### src/rtl/i2s_stream_out.sv
// Buffered I2S transmitter: FIFO of stereo words, internal BCLK/LRCK generation,
// prefill/underrun control, mono mode and a flow-controlled refill request.
module i2s_stream_out #(
    parameter int SAMPLE_W    = 16,
    parameter int DEPTH       = 8,
    parameter int BCLK_DIV    = 2,
    parameter int START_LEVEL = 2,
    parameter int REQ_LEVEL   = 4
) (
    input  logic                    clk,
    input  logic                    rst_n,
    input  logic                    in_valid,
    input  logic [2*SAMPLE_W-1:0]   in_data,
    input  logic                    mono,
    input  logic                    flush,
    output logic                    audio_req,
    output logic                    bclk,
    output logic                    lrck,
    output logic                    sdata,
    output logic [$clog2(DEPTH):0]  level,
    output logic                    underrun,
    output logic                    overflow
);

    localparam int FW = 2 * SAMPLE_W;
    localparam int AW = $clog2(DEPTH);
    localparam int LW = AW + 1;
    localparam int CW = $clog2(FW);
    localparam int DW = (BCLK_DIV > 1) ? $clog2(BCLK_DIV) : 1;

    localparam logic [LW-1:0] L_DEPTH = LW'(DEPTH);
    localparam logic [LW-1:0] L_START = LW'(START_LEVEL);
    localparam logic [LW-1:0] L_REQ   = LW'(REQ_LEVEL);
    localparam logic [CW-1:0] C_LAST  = CW'(FW - 1);
    localparam logic [CW-1:0] C_LEFT  = CW'(SAMPLE_W - 1);
    localparam logic [DW-1:0] D_LAST  = DW'(BCLK_DIV - 1);

    typedef enum logic {S_IDLE, S_PLAY} state_t;

    state_t          r_state;
    logic [DW-1:0]   r_div_cnt;
    logic            r_bclk;
    logic            r_lrck;
    logic            r_sdata;
    logic [CW-1:0]   r_bitcnt;
    logic [FW-1:0]   r_shift;
    logic            r_half;
    logic            r_req;
    logic            r_outstanding;
    logic [LW-1:0]   r_level;
    logic [AW-1:0]   r_wr_ptr;
    logic [AW-1:0]   r_rd_ptr;
    logic            r_underrun;
    logic            r_overflow;
    logic [FW-1:0]   r_mem [DEPTH];

    logic            w_div_end;
    logic            w_fall;
    logic            w_load;
    logic [CW-1:0]   w_bitcnt_next;
    logic            w_empty;
    logic            w_full;
    logic [FW-1:0]   w_head;
    logic            w_play_load;
    logic            w_pop;
    logic            w_push;
    logic            w_push_ok;
    logic            w_underrun_evt;
    logic            w_half_next;
    logic [FW-1:0]   w_word;
    logic [LW-1:0]   w_level_next;
    logic            w_req;

    assign w_div_end     = (r_div_cnt == D_LAST);
    assign w_fall        = w_div_end && r_bclk;
    assign w_bitcnt_next = (r_bitcnt == C_LAST) ? '0 : r_bitcnt + 1'b1;
    assign w_load        = w_fall && (r_bitcnt == C_LAST);
    assign w_empty       = (r_level == '0);
    assign w_full        = (r_level == L_DEPTH);
    assign w_head        = r_mem[r_rd_ptr];
    assign w_play_load   = w_load && !flush && (r_state == S_PLAY);

    // Word selection at the frame boundary; mono plays each half of a word as its own frame.
    always_comb begin
        w_pop          = 1'b0;
        w_word         = '0;
        w_underrun_evt = 1'b0;
        w_half_next    = r_half;
        if (w_play_load) begin
            if (w_empty) begin
                w_underrun_evt = 1'b1;
                w_half_next    = 1'b0;
            end else if (mono) begin
                if (!r_half) begin
                    w_word      = {w_head[FW-1:SAMPLE_W], w_head[FW-1:SAMPLE_W]};
                    w_half_next = 1'b1;
                end else begin
                    w_word      = {w_head[SAMPLE_W-1:0], w_head[SAMPLE_W-1:0]};
                    w_pop       = 1'b1;
                    w_half_next = 1'b0;
                end
            end else begin
                w_word      = w_head;
                w_pop       = 1'b1;
                w_half_next = 1'b0;
            end
        end
    end

    assign w_push       = in_valid && !flush;
    assign w_push_ok    = w_push && (!w_full || w_pop);
    assign w_level_next = r_level + LW'(w_push_ok) - LW'(w_pop);
    assign w_req        = !flush && !r_outstanding &&
                          ((w_pop && (w_level_next < L_REQ)) ||
                           ((r_state == S_IDLE) && (r_level < L_START)));

    always_ff @(posedge clk) begin
        if (w_push_ok) begin
            r_mem[r_wr_ptr] <= in_data;
        end
    end

    always_ff @(posedge clk or negedge rst_n) begin
        if (!rst_n) begin
            r_state       <= S_IDLE;
            r_div_cnt     <= '0;
            r_bclk        <= 1'b0;
            r_lrck        <= 1'b0;
            r_sdata       <= 1'b0;
            r_bitcnt      <= C_LAST;
            r_shift       <= '0;
            r_half        <= 1'b0;
            r_req         <= 1'b0;
            r_outstanding <= 1'b0;
            r_level       <= '0;
            r_wr_ptr      <= '0;
            r_rd_ptr      <= '0;
            r_underrun    <= 1'b0;
            r_overflow    <= 1'b0;
        end else begin
            if (w_div_end) begin
                r_div_cnt <= '0;
                r_bclk    <= ~r_bclk;
            end else begin
                r_div_cnt <= r_div_cnt + 1'b1;
            end

            // Serial side runs on BCLK falls so sdata is stable for the next rise.
            if (w_fall) begin
                r_bitcnt <= w_bitcnt_next;
                if (w_load) begin
                    r_sdata <= w_word[FW-1];
                    r_shift <= {w_word[FW-2:0], 1'b0};
                end else begin
                    r_sdata <= r_shift[FW-1];
                    r_shift <= {r_shift[FW-2:0], 1'b0};
                end
                if (w_bitcnt_next == C_LEFT) begin
                    r_lrck <= 1'b1;
                end else if (w_bitcnt_next == C_LAST) begin
                    r_lrck <= 1'b0;
                end
            end

            if (flush) begin
                r_state       <= S_IDLE;
                r_half        <= 1'b0;
                r_req         <= 1'b0;
                r_outstanding <= 1'b0;
                r_level       <= '0;
                r_wr_ptr      <= '0;
                r_rd_ptr      <= '0;
                r_underrun    <= 1'b0;
                r_overflow    <= 1'b0;
            end else begin
                r_level <= w_level_next;
                r_half  <= w_half_next;
                if (w_push_ok) begin
                    r_wr_ptr <= r_wr_ptr + 1'b1;
                end
                if (w_pop) begin
                    r_rd_ptr <= r_rd_ptr + 1'b1;
                end
                if (w_underrun_evt) begin
                    r_underrun <= 1'b1;
                    r_state    <= S_IDLE;
                end else if ((r_state == S_IDLE) && (r_level >= L_START)) begin
                    r_state <= S_PLAY;
                end
                if (w_push && !w_push_ok) begin
                    r_overflow <= 1'b1;
                end
                r_req <= w_req;
                if (w_req) begin
                    r_outstanding <= 1'b1;
                end else if (w_push_ok) begin
                    r_outstanding <= 1'b0;
                end
            end
        end
    end

    assign audio_req = r_req;
    assign bclk      = r_bclk;
    assign lrck      = r_lrck;
    assign sdata     = r_sdata;
    assign level     = r_level;
    assign underrun  = r_underrun;
    assign overflow  = r_overflow;

endmodule
### config.mk
export PLATFORM = ihp-sg13g2
export DESIGN_NAME = i2s_stream_out
export DESIGN_NICKNAME = d
export VERILOG_FILES = /design/src/rtl/i2s_stream_out.sv
export SDC_FILE = /design/constraint.sdc
export NUM_CORES = 1
export LEC_CHECK = 0
export ABC_AREA = 1
export BUFFER_PORTS_ARGS = -buffer_cell sg13g2_buf_2
export CORE_ASPECT_RATIO = 1.2
export CORE_UTILIZATION = 30
export CTS_BUF_LIST = sg13g2_buf_4 sg13g2_buf_8
export CTS_CLUSTER_SIZE = 7
export DETAILED_ROUTE_END_ITERATION = 16
export SETUP_SLACK_MARGIN = 0.1
export SYNTH_ARGS = -nofsm -noshare
export SYNTH_HDL_FRONTEND = slang
export SYNTH_SLANG_ARGS = --single-unit
### constraint.sdc
create_clock -name clk -period 1.4 [get_ports clk]
set_clock_uncertainty 0.05 [all_clocks]
set_input_delay 0.21 -clock clk [delete_from_list [all_inputs] [get_ports clk]]
set_output_delay 0.21 -clock clk [all_outputs]
set_load 0.005 [all_outputs]
Word level (Yosys, flattened, before mapping)

Memory sizes are Yosys's and may differ from the RTL's.
Cells that the tools add are included.

$add $sub $neg: 6
Magnitude comparators: 3
Eq/ne operators: 4
Multiplexer cells: 39
Bitwise operators: 2
Reductions and logical operators: 28

Operators by type and width:

| operator                                                    | number |
|---|---|
| 2-to-1 mux 32 bit                                           | 5 |
| 2-to-1 mux 1 bit                                            | 28 |
| logical AND 1 bit                                           | 12 |
| 2-to-1 mux 3 bit                                            | 4 |
| nonzero test 2 bit                                          | 6 |
| == test 5 bit (second input constant)                       | 2 |
| adder 3 x 1 -> 3 bit (second input constant)                | 2 |
| nonzero test 3 bit                                          | 2 |
| adder 5 x 1 -> 5 bit (second input constant)                | 1 |
| == test 5 x 4 -> 1 bit (second input constant)              | 1 |
| 2-to-1 mux 5 bit                                            | 1 |
| adder 4 x 1 -> 4 bit                                        | 1 |
| == test 4 bit (second input constant)                       | 1 |
| >= comparator 4 x 2 -> 1 bit (second input constant)        | 1 |
| logical NOT 1 bit                                           | 4 |
| logical NOT 4 bit                                           | 1 |
| less-than comparator 4 x 2 -> 1 bit (second input constant) | 1 |
| less-than comparator 4 x 3 -> 1 bit (second input constant) | 1 |
| 2-to-1 mux 4 bit                                            | 1 |
| subtractor 4 x 1 -> 4 bit                                   | 1 |
| logical OR 1 bit                                            | 2 |
| NOT 1 bit                                                   | 2 |
| AND reduction 2 bit                                         | 1 |
| adder 1 bit (second input constant)                         | 1 |

Register bits after elaboration: 57
Bits in writable memories: 256
Output and inout port bits: 10
Word-level logic and storage cells: 98
Memories: 1

Memory list:

| memory | depth | bits a word | read ports | clocked after Yosys merged registers in | wr ports | RTL line | text |
|---|---|---|---|---|---|---|---|
| r_mem  | 8     | 32          | 1          | 0                                       | 1        | 55       | `logic [FW-1:0] r_mem [DEPTH];` |

Longest topological paths before layout

Gate-level depths: netlist of the first run.

Depth after elaboration: 15
Depth in mapped cells: 18

Worst setup path after synthesis of the first run

Ideal clock, no wire load.

Path kind: register to register
Start: reg r_bclk, in the netlist bclk
End: reg r_outstanding
Library setup time: 117 ps
Arrival time: 1404 ps
Setup slack: -171 ps
Cell stages (with the launch flop): 17
Path buffers: 2
Period minus slack after synthesis: 1571 ps
Path through: dfrbpq_1 > nand2_2 > buf_4 > nor2_2 > nand3_1 > nor3_2 > o21ai_1 > buf_2 > xnor2_1 > nand3_1 > nand3_1 > nand2_1 > nor2b_1 > nand2_1 > nand2_1 > nand2_2 > nand2_1

Cells in the longest elaborated chain, start to end: 15
Elaborated cells between the ends (all ways): 16
Classes of those cells: 2 x add/sub; 1 x order compare; 3 x mux; 10 x reduce/logical

RTL lines:

| what                                | RTL line | text |
|---|---|---|
| from (decl)                         | 42       | `logic r_bclk;` |
| from (signal assigned)              | 143      | `r_bclk <= ~r_bclk;` |
| logical AND 1 bit *                 | 75       | `assign w_fall = w_div_end && r_bclk;` |
| logical AND 1 bit *                 | 77       | `assign w_load = w_fall && (r_bitcnt == C_LAST);` |
| logical AND 1 bit * (2 in a row)    | 81       | `assign w_play_load = w_load && !flush && (r_state == S_PLAY);` |
| 2-to-1 mux 1 bit *                  | 89       | `if (w_play_load) begin` |
| logical OR 1 bit                    | 111      | `assign w_push_ok = w_push && (!w_full \|\| w_pop);` |
| logical AND 1 bit                   | 111      |  |
| adder 4 x 1 -> 4 bit                | 112      | `assign w_level_next = r_level + LW'(w_push_ok) - LW'(w_pop);` |
| subtractor 4 x 1 -> 4 bit           | 112      |  |
| less-than comparator 4 x 3 -> 1 bit | 114      | `((w_pop && (w_level_next < L_REQ)) \|\|` |
| logical AND 1 bit                   | 114      |  |
| logical OR 1 bit                    | 114      |  |
| logical AND 1 bit                   | 113      | `assign w_req = !flush && !r_outstanding &&` |
| 2-to-1 mux 1 bit                    | 194      | `if (w_req) begin` |
| 2-to-1 mux 1 bit                    | 165      | `if (flush) begin` |
| to (signal assigned)                | 169      | `r_outstanding <= 1'b0;` |
| to (signal assigned)                | 195      | `r_outstanding <= 1'b1;` |
| to (signal assigned)                | 197      | `r_outstanding <= 1'b0;` |
| to (decl)                           | 49       | `logic r_outstanding;` |

Every way passes the cells marked *; elsewhere a longest branch is shown, timed or not.
A chain may end at the register's enable or synchronous reset.

Worst setup path after layout of the first run

Start: reg r_bitcnt[2]
End: reg r_shift[7]

Cells in the longest elaborated chain, start to end: 6

RTL lines:

| what                           | RTL line | text |
|---|---|---|
| from (decl)                    | 45       | `logic [CW-1:0] r_bitcnt;` |
| from (signal assigned)         | 150      | `r_bitcnt <= w_bitcnt_next;` |
| == test 5 bit *                | 77       |  |
| logical AND 1 bit *            | 77       |  |
| logical AND 1 bit (2 in a row) | 81       |  |
| 2-to-1 mux 32 bit              | 89       |  |
| 2-to-1 mux 32 bit *            | 151      | `if (w_load) begin` |
| to (signal assigned)           | 153      | `r_shift <= {w_word[FW-2:0], 1'b0};` |
| to (signal assigned)           | 156      | `r_shift <= {r_shift[FW-2:0], 1'b0};` |
| to (decl)                      | 46       | `logic [FW-1:0] r_shift;` |

Marked as above.

==> flow_metrics.py, run 1 <==
metrics = {
    "clock_network": {
        "clockBufferDepth": 3,
        "clk_pin_slew_ns": 0.03,
        "cts_sinks": 312,
        "cts_max_level": 3,
        "cts_tree": "done",
        "hold_buffers": 0,
        "clkLatencyLatePin_ns": 0.32,
        "numCtsBuffers": 54,
        "root_buffer": "buf_8",
    },
    "floorplanning": {
        "die_w_um": 307,
        "dieArea_um2": 111000,
        "ios": 47,
        "die-height_um": 361,
        "initial_core_util": 0.305,
        "num_tap_cells": 0,
        "std_cell_rows": 85,
        "design.core.area_um2": 87100,
    },
    "setup_path": {
        "crit_type": "reg2reg",
        "cp.arrival_ns": 1.84,
        "end_kind": "register",
        "worstReg2RegEnd": "r_shift[7]",
        "path_cells": "buf_1, nor3_2, nand3_1, buf_1, buf_1, buf_1, buf_1, buf_2, nor2_2, inv_2, nor2_2, inv_4, o21ai_1, a221oi_1, a21oi_1",
        "path_buf_inv": 8,
        "crit-reg2reg-launch": "r_bitcnt[2]",
        "required_ns": 1.54,
        "critPathSlowestCell": "dfrbpq_2",
        "worst-r2r-cell-count": 15,
        "path_depth": 15,
        "ff2ff_setup_slack_ns": -0.30,
        "critPathTopFamily": "buffers and inverters",
        "cp-start-kind": "register",
        "cp_max_fo": 4,
        "max_stage_delay_ns": 0.19,
        "crit_top_cell": "buf_1",
    },
    "global_routing": {
        "grt_pass1_wl_um": 90500,
        "grt_pass1_vias": 13100,
        "antenna_found_initial": 0,
        "grt_overflow": 0,
        "grt_max_degree": 9,
        "globalRouteTotalUtil": 0.0687,
    },
    "sta": {
        "final_hold_viol_count": 0,
        "fanout_violations": 0,
        "setup_violations": 299,
        "drv_slew": 0,
        "max_freq_ghz": 0.589,
        "layout_setup_ws_ns": -0.298,
        "min_period_over_period": 1.21,
        "worst_pin_slew_ns": 0.330,
        "fin_crit_ns": 1.70,
        "relSlewSlack": 0.868,
        "rsz0062_at_grt": "true",
    },
    "synth": {
        "netlist_instances": 1582,
        "syn_area_um2": 26500,
        "synth_seq_cells": 312,
        "yosysSeqAreaShare": 0.576,
        "synth_warnings": 1,
        "yosysUniqueCellTypes": 27,
        "post_synth.cell_area_avg_um2": 16.8,
    },
    "place": {
        "dpl_cell_area_um2": 31000,
        "post-place-cells": 2064,
        "gp_congestion": 0.462,
        "place_hpwl_um": 42700,
        "numPortBuffers": 46,
        "pre_cts_ws_ns": -0.501,
    },
    "routing": {
        "top_layer_used": "Metal5",
        "dr.pass1.iters": 5,
        "wl_um": 60600,
        "wl_per_cell_um": 27.3,
        "num_vias": 13200,
        "antenna_left": 0,
        "drc": 0,
        "route.metal3.wl_um": 25500,
        "wl_metal4_um": 2960,
        "via_per_inst": 5.97,
        "wl_metal2_um": 32100,
        "drtIter0Drc": 707,
    },
    "final_layout": {
        "fin_util": 0.423,
        "diodes": 0,
        "fin_cells": 2216,
        "final_cell_area_um2": 36900,
        "drive_gt1_frac": 0.215,
        "area_growth_pct": 38.9,
        "nets": 2247,
    },
    "job": {
        "maxCapViolations": 0,
    },
    "pwr": {
        "powerDensity_nw_per_um2": 606,
        "fin_total_pwr_mw": 22.3,
        "p_leak_nw": 3430,
        "ir_drop_uv": 9140,
    },
    "run_status": {
        "failed_checks": "setup timing",
        "status": "finished with violations",
    },
    "hold_path": {
        "hold_path_class": "in2async",
    },
}
## cells in the final DEF (no fill, tap or decap), types with 86 or more instances in the layout
cell | netlist | layout
buf_2 | 7 | 101
o21ai_1 | 299 | 299
inv_1 | 99 | 93
nand2_2 | 3 | 86
buf_8 | 0 | 129
tiehi | 1 | 256
dfrbpq_1 | 312 | 306
nand2b_1 | 132 | 132
buf_1 | 57 | 159
nand2_1 | 305 | 222
## timing repair
item / 4_1_cts / 5_1_grt
setup buffers: 66 / 25
pin swaps: 44 / 40
gates resized for setup: 265 / 142
setup endpoints to repair: 297 / 307
## routing by layer
metal	up-vias	GRT usage
Metal1	6682	-
Metal2	6127	0.170
Metal3	418	0.107
Metal4	4	0.00299
Metal5	-	0
## synth_stat cells
cell	n	area share
buf_2	7	0.0024
nand4_1	2	0.00082
a21oi_1	44	0.015
buf_1	57	0.016
a21oi_2	1	0.00055
nand3_1	84	0.029
nor3_2	2	0.0012
a221oi_1	52	0.028
xnor2_1	3	0.0016
nor3_1	6	0.0021
tiehi	1	0.00027
nor2_1	29	0.0079
nand2_2	3	0.0012
nand2b_1	132	0.045
inv_1	99	0.020
dfrbpq_1	312	0.58
xor2_1	3	0.0016
and2_1	1	0.00034
a22oi_1	72	0.029
mux2_1	3	0.0021
nor2b_1	5	0.0017
inv_4	1	0.00041
buf_4	53	0.029
nand2_1	305	0.083
o21ai_1	299	0.10
a21o_1	3	0.0014
nor2_2	3	0.0012
## flip-flops by register name, summed over array words and instances (netlist names), 3 cells and up
signal    flops
level         4
r_rd_ptr      3
r_mem       256
r_bitcnt      5
r_shift      31
r_wr_ptr      3
## report_power, final
group          switching [mW]  total, mW  internal (mW)
combinational            1.24       2.41           1.17
sequential              0.511       14.5           14.0
clock                    2.40       5.46           3.05
## kinds of logic (layout without fill, tap and decap cells)
logic type	after synthesis	in the layout	share of synthesized area
buf+inv	217	596	0.0677
xor+xnor	6	6	0.00328
flops	312	312	0.576
simple gates	572	572	0.174
mux	3	3	0.00205
other cells	1	256	0.000273
compound gates	471	471	0.177
## worst max-delay path by stage
| stage | from | end |
|---|---|---|
| global placement | r_bitcnt[2] | r_mem[0][24] |
| floorplan | bclk | r_outstanding |
| CTS | r_div_cnt | r_mem[4][8] |
| global route | r_bitcnt[2] | r_mem[4][23] |
| detailed placement | r_rd_ptr[0] | r_shift[28] |
| finish | r_bitcnt[2] | r_shift[7] |
## metrics by stage
| stage | TNS, ns | hold slack, ns |
|---|---|---|
| after CTS | -44.38 | 0.0252 |
| after detailed placement | -52.49 | 0.229 |
| final | -67.65 | 0.0490 |
| after floorplan | -16.04 | 0.194 |
| after global routing | -106.94 | 0.0101 |
| after global placement | -40.91 | 0.225 |
## cell type report
class | count | area (um2)
tie | 256 | 1860
multi-input combinational | 1052 | 9920
fill | 5148 | 50300
clock buffer | 58 | 1370
inverter | 100 | 582
clock inverter | 4 | 21.8
sequential | 312 | 15300
timing repair buffer | 434 | 7830
Note: power is estimated with default switching activity, not from simulation.
==> run 2: changes to the inputs <==
- BUFFER_PORTS_ARGS: -buffer_cell sg13g2_buf_2 -> not set
- DONT_BUFFER_PORTS: not set -> 1
==> flow_metrics.py, run 2 (synthesized netlist as in run 1, its figures left out) <==
metrics = {
    "global_routing": {
        "grt_pass1_vias": 12800,
        "grt.metal4_usage": 0.000756,
        "grt_overflow": 0,
        "top_usage_layer": "Metal2",
        "metal2_usage": 0.171,
        "grt_pass1_wl_um": 89100,
        "grt_max_degree": 35,
        "antenna_found_initial": 0,
        "globalRouteTotalUtil": 0.0679,
        "grt_util_metal3": 0.106,
    },
    "clock_network": {
        "cts_max_level": 3,
        "root_buffer": "buf_8",
        "cts_sinks": 312,
        "clk_pin_slew_ns": 0.03,
        "clkLatencyLatePin_ns": 0.31,
        "cts_tree": "done",
        "numCtsBuffers": 54,
        "clockBufferDepth": 3,
    },
    "hold_path": {
        "hold_path_class": "in2reg",
        "worstHoldStart": "in_valid",
    },
    "run_status": {
        "failed_checks": "setup timing",
        "status": "finished with violations",
    },
    "sta": {
        "fin_crit_ns": 1.68,
        "tns_ns": -57.56,
        "fanout_violations": 0,
        "rsz0062_at_grt": "true",
        "relSlewSlack": 0.892,
        "min_period_over_period": 1.20,
        "drv_slew": 0,
        "setup_violations": 292,
        "max_freq_ghz": 0.595,
        "worst_hold_slack_ns": 0.0403,
        "final_hold_viol_count": 0,
        "layout_setup_ws_ns": -0.280,
        "worst_pin_slew_ns": 0.270,
    },
    "final_layout": {
        "area_growth_pct": 36.9,
        "reg.largest.list": "r_mem x256, r_shift x31, r_bitcnt x5",
        "nFillCells": 5208,
        "final_cell_mix": "dfrbpq_1 (304), o21ai_1 (299), nand2_1 (257)",
        "diodes": 0,
        "fin_cells": 2188,
        "nets": 2217,
        "drive_gt1_frac": 0.184,
        "largest_reg_flops": 256,
        "max_flop_register": "r_mem",
        "final_cell_area_um2": 36300,
        "final_common_cell": "dfrbpq_1",
    },
    "floorplanning": {
        "initial_core_util": 0.305,
        "num_tap_cells": 0,
        "die_w_um": 307,
        "dieArea_um2": 111000,
        "die-height_um": 361,
        "std_cell_rows": 85,
        "ios": 47,
        "design.core.area_um2": 87100,
    },
    "setup_path": {
        "cp_max_fo": 4,
        "cp-start-kind": "register",
        "end_kind": "register",
        "critPathSlowestCell": "dfrbpq_2",
        "critPathLaunch": "bclk",
        "cp.arrival_ns": 1.83,
        "crit_type": "reg2reg",
        "crit-reg2reg-launch": "bclk",
        "required_ns": 1.55,
        "path_cells": "nand2_2, buf_2, nor2_2, nand3_1, nor3_2, o21ai_1, xnor2_1, nand3_1, nand3_1, nand2_1, nor2b_1, nand2_1, nand2_2, nand2_2, inv_1",
        "max_stage_delay_ns": 0.19,
    },
    "pwr": {
        "p_leak_nw": 3450,
        "p_sw_frac": 0.183,
        "p_clk_frac": 0.242,
        "combinationalPowerShare": 0.106,
        "p_int_mw": 18.1,
        "fin_total_pwr_mw": 22.2,
        "p_seq_frac": 0.651,
        "p_sw_mw": 4.07,
        "ir_drop_uv": 10100,
        "powerDensity_nw_per_um2": 610,
    },
    "place": {
        "dpl_cell_area_um2": 30500,
        "place_hpwl_um": 41900,
        "gp_congestion": 0.458,
        "numPortBuffers": 0,
        "post-place-cells": 2017,
    },
    "routing": {
        "dr.pass1.iters": 4,
        "drc": 0,
        "wl_um": 59200,
        "num_vias": 12900,
        "via_per_inst": 5.90,
        "drtIter0Drc": 734,
        "antenna_left": 0,
        "wl_per_cell_um": 27.0,
    },
    "job": {
        "maxCapViolations": 0,
    },
}
## run 2: critical path, delay by kind of cell (launching register included)
kind	cells	cell delay, ns
xor gates and xnor gates	1	0.15
buffers and inverters	2	0.13
DFF	1	0.19
AOI/OAI and AO/OA	1	0.11
and+or+nand+nor	11	0.96
## run 2: layout make-up
type,instances,area (um2),share of cell area
clock buffers,57,1340,0.0370
tie cells,256,1860,0.0511
flip-flops and latches,312,15300,0.421
inverters,100,579,0.0159
clock inverters,7,39.9,0.00110
multi-input cells,1052,9780,0.269
repair buffers,404,7440,0.205
## run 2: metal layers
metal / up-vias / wire length, um
Metal1: 6616 / -
Metal2: 6009 / 31900
Metal3: 280 / 25300
Metal4: 5 / 1940
Metal5: - / 24
## run 2: power by group through the flow
stage          clock, mW  combinational (mW)  sequential [mW]
6_report            5.37                2.36             14.4
5_1_grt             5.75                2.62             14.5
4_1_cts             5.41                2.26             14.4
3_5_place_dp           0                1.99             14.5
3_3_place_gp           0                1.93             14.5
2_1_floorplan          0                1.42             14.4
## run 2: worst paths after layout
path | to | slack [ns] | cells after the start
worst max-delay path | audio_req | -0.28 | 15
worst min-delay path | r_wr_ptr[0] | 0.04 | 4
worst max register to register | audio_req | -0.28 | 15
worst min register to register | r_mem[1][8] | 0.23 | 2
max in group asynchronous | r_rd_ptr[1] | 0.28 | 3
min in group asynchronous | r_shift[3] | 0.44 | 1
## run 2: per-stage QoR
step	setup WS, ns	util
after floorplan	-0.151	-
after global placement	-0.207	0.350
after detailed placement	-0.320	0.351
after CTS	-0.166	0.407
after global routing	-0.444	0.417
final	-0.280	0.417
## run 2: timing repair
action,4_1_cts,5_1_grt
resized for setup,322,74
hold buffers,4,1
setup buffers,70,23
setup endpoints to repair,297,301
endpoints found under the hold margin,45,1
pin swaps,63,64
==> run 3: changes to the inputs <==
- CORE_MARGIN: not set -> 35
==> flow_metrics.py, run 3 (synthesized netlist as in run 1, its figures left out) <==
metrics = {
    "run_status": {
        "status": "finished with violations",
        "failed_checks": "setup timing",
    },
    "pwr": {
        "combinationalPowerShare": 0.110,
        "p_sw_mw": 4.07,
        "p_int_mw": 18.2,
        "p_sw_frac": 0.183,
        "p_clk_frac": 0.240,
        "ir_drop_uv": 18000,
        "p_leak_nw": 3440,
        "p_seq_frac": 0.650,
        "powerDensity_nw_per_um2": 606,
    },
    "setup_path": {
        "worst-r2r-cell-count": 16,
        "cp-start-kind": "register",
        "path_cells": "nand2_2, buf_1, nor2_2, nand3_1, nor3_2, o21ai_1, xnor2_1, buf_1, nand3_1, nand2_1, nand2_1, nand2_2, nand2_2, nand2_2, nand2_2, nand2_2",
        "ff2ff_setup_slack_ns": -0.32,
        "path_buf_inv": 2,
        "end_kind": "register",
        "worstReg2RegEnd": "r_outstanding",
        "max_stage_delay_ns": 0.19,
        "critPathSlowestCell": "dfrbpq_2",
        "crit_top_cell": "nand2_2",
        "required_ns": 1.53,
        "crit-reg2reg-launch": "r_div_cnt",
        "crit_type": "reg2reg",
        "cp_max_fo": 4,
        "critPathTopFamily": "simple AND/OR/NAND/NOR gates",
        "path_depth": 16,
        "cp.arrival_ns": 1.85,
    },
    "floorplanning": {
        "dieArea_um2": 135000,
        "die-height_um": 396,
        "design.core.area_um2": 87100,
        "ios": 47,
        "initial_core_util": 0.305,
        "die_w_um": 342,
        "num_tap_cells": 0,
        "std_cell_rows": 85,
    },
    "sta": {
        "rsz0062_at_grt": "true",
        "worst_pin_slew_ns": 0.293,
        "setup_violations": 298,
        "layout_setup_ws_ns": -0.319,
        "relSlewSlack": 0.883,
        "min_period_over_period": 1.23,
        "drv_slew": 0,
        "max_freq_ghz": 0.582,
        "fin_crit_ns": 1.72,
        "final_hold_viol_count": 0,
        "fanout_violations": 0,
    },
    "clock_network": {
        "clkLatencyLatePin_ns": 0.30,
        "clk_pin_slew_ns": 0.03,
        "cts_sinks": 312,
        "root_buffer": "buf_8",
        "clockBufferDepth": 3,
        "numCtsBuffers": 54,
        "cts_tree": "done",
        "cts_max_level": 3,
    },
    "routing": {
        "via_per_inst": 5.93,
        "dr.pass1.iters": 5,
        "num_vias": 13000,
        "wl_um": 60900,
        "drtIter0Drc": 627,
        "wl_metal2_um": 32500,
        "antenna_left": 0,
        "route.metal3.wl_um": 26200,
        "wl_metal4_um": 2200,
        "wl_per_cell_um": 27.7,
        "drc": 0,
    },
    "job": {
        "maxCapViolations": 0,
    },
    "final_layout": {
        "diodes": 0,
        "largest_reg_flops": 256,
        "final_common_cell": "dfrbpq_1",
        "fin_cells": 2196,
        "final_cell_mix": "dfrbpq_1 (304), o21ai_1 (299), tiehi (256)",
        "final_cell_area_um2": 36700,
        "area_growth_pct": 38.3,
        "reg.largest.list": "r_mem x256, r_shift x31, r_bitcnt x5",
        "nets": 2225,
        "drive_gt1_frac": 0.194,
        "max_flop_register": "r_mem",
    },
    "global_routing": {
        "grt_max_degree": 37,
        "antenna_found_initial": 0,
        "grt_pass1_vias": 13000,
        "globalRouteTotalUtil": 0.0564,
        "grt_pass1_wl_um": 90800,
        "grt_overflow": 0,
    },
    "hold_path": {
        "hold_path_class": "in2reg",
        "worstHoldStart": "flush",
        "hold_depth": 4,
        "holdPathEnd": "r_wr_ptr[0]",
    },
    "place": {
        "gp_congestion": 0.481,
        "post-place-cells": 2032,
        "dpl_cell_area_um2": 30600,
        "place_hpwl_um": 43100,
        "numPortBuffers": 0,
    },
}
==> run 3: cell types whose count changed in the layout (fill, tap and decap cells not counted), sizes merged <==
cell | before | now
dlygate4sd3 | 5 | 6
buf | 456 | 463
==> run 3: layout make-up <==
cell class / instances / area, um2
Clock inverter: 7 / 39.9
Clock buffer: 57 / 1340
Tie cell: 256 / 1860
Fill cell: 5129 / 50400
Multi-Input combinational cell: 1052 / 9880
Inverter: 100 / 566
Timing Repair Buffer: 412 / 7720
Sequential cell: 312 / 15300
==> run 3: routing by layer <==
metal   track usage  part of all wire  up-vias
Metal5            0                 0        -
Metal4      0.00109             0.036        0
Metal2        0.139              0.53     6053
Metal3       0.0900              0.43      347
Metal1            -                 -     6625
==> run 3: worst max-delay path by stage <==
| stage | start | slack [ns] | to |
|---|---|---|---|
| after global routing | r_div_cnt | -0.46 | r_outstanding |
| final | r_div_cnt | -0.32 | r_outstanding |
| after CTS | r_div_cnt | -0.18 | r_mem[6][9] |
| after global placement | r_bitcnt[2] | -0.24 | r_mem[5][15] |
| after floorplan | bclk | -0.15 | r_outstanding |
| after detailed placement | r_bitcnt[2] | -0.30 | r_mem[4][27] |
==> run 3: per-stage QoR <==
step	hold slack (ns)	utilization	setup TNS [ns]	setup WS [ns]	total power, mW
2_1_floorplan	0.194	-	-16.04	-0.151	15.8
3_3_place_gp	0.225	0.351	-31.17	-0.236	16.5
3_5_place_dp	0.229	0.352	-39.23	-0.298	16.6
4_1_cts	0.00508	0.408	-38.48	-0.179	22.1
5_1_grt	0.0640	0.421	-92.83	-0.457	23.0
6_report	0.0827	0.421	-62.68	-0.319	22.3
==> run 3: what timing repair did <==
action,4_1_cts,5_1_grt
hold buffers,4,2
resized for setup,290,126
hold endpoints to repair,45,2
pin swaps,76,36
gates cloned,0,0
setup endpoints to repair,296,305
setup buffers,61,25
==> run 3: worst min-delay path, stage by stage <==
cell	delay (ns)
nor2_2	0.03
inv_4	0.04
buf_1	0.07
o21ai_1	0.05
==> run 3: power by group through the flow <==
stage          registers (mW)  logic, mW  clock network, mW
2_1_floorplan            14.4       1.42                  0
3_3_place_gp             14.5       1.98                  0
3_5_place_dp             14.5       2.04                  0
4_1_cts                  14.4       2.27               5.38
5_1_grt                  14.6       2.70               5.73
6_report                 14.5       2.45               5.35
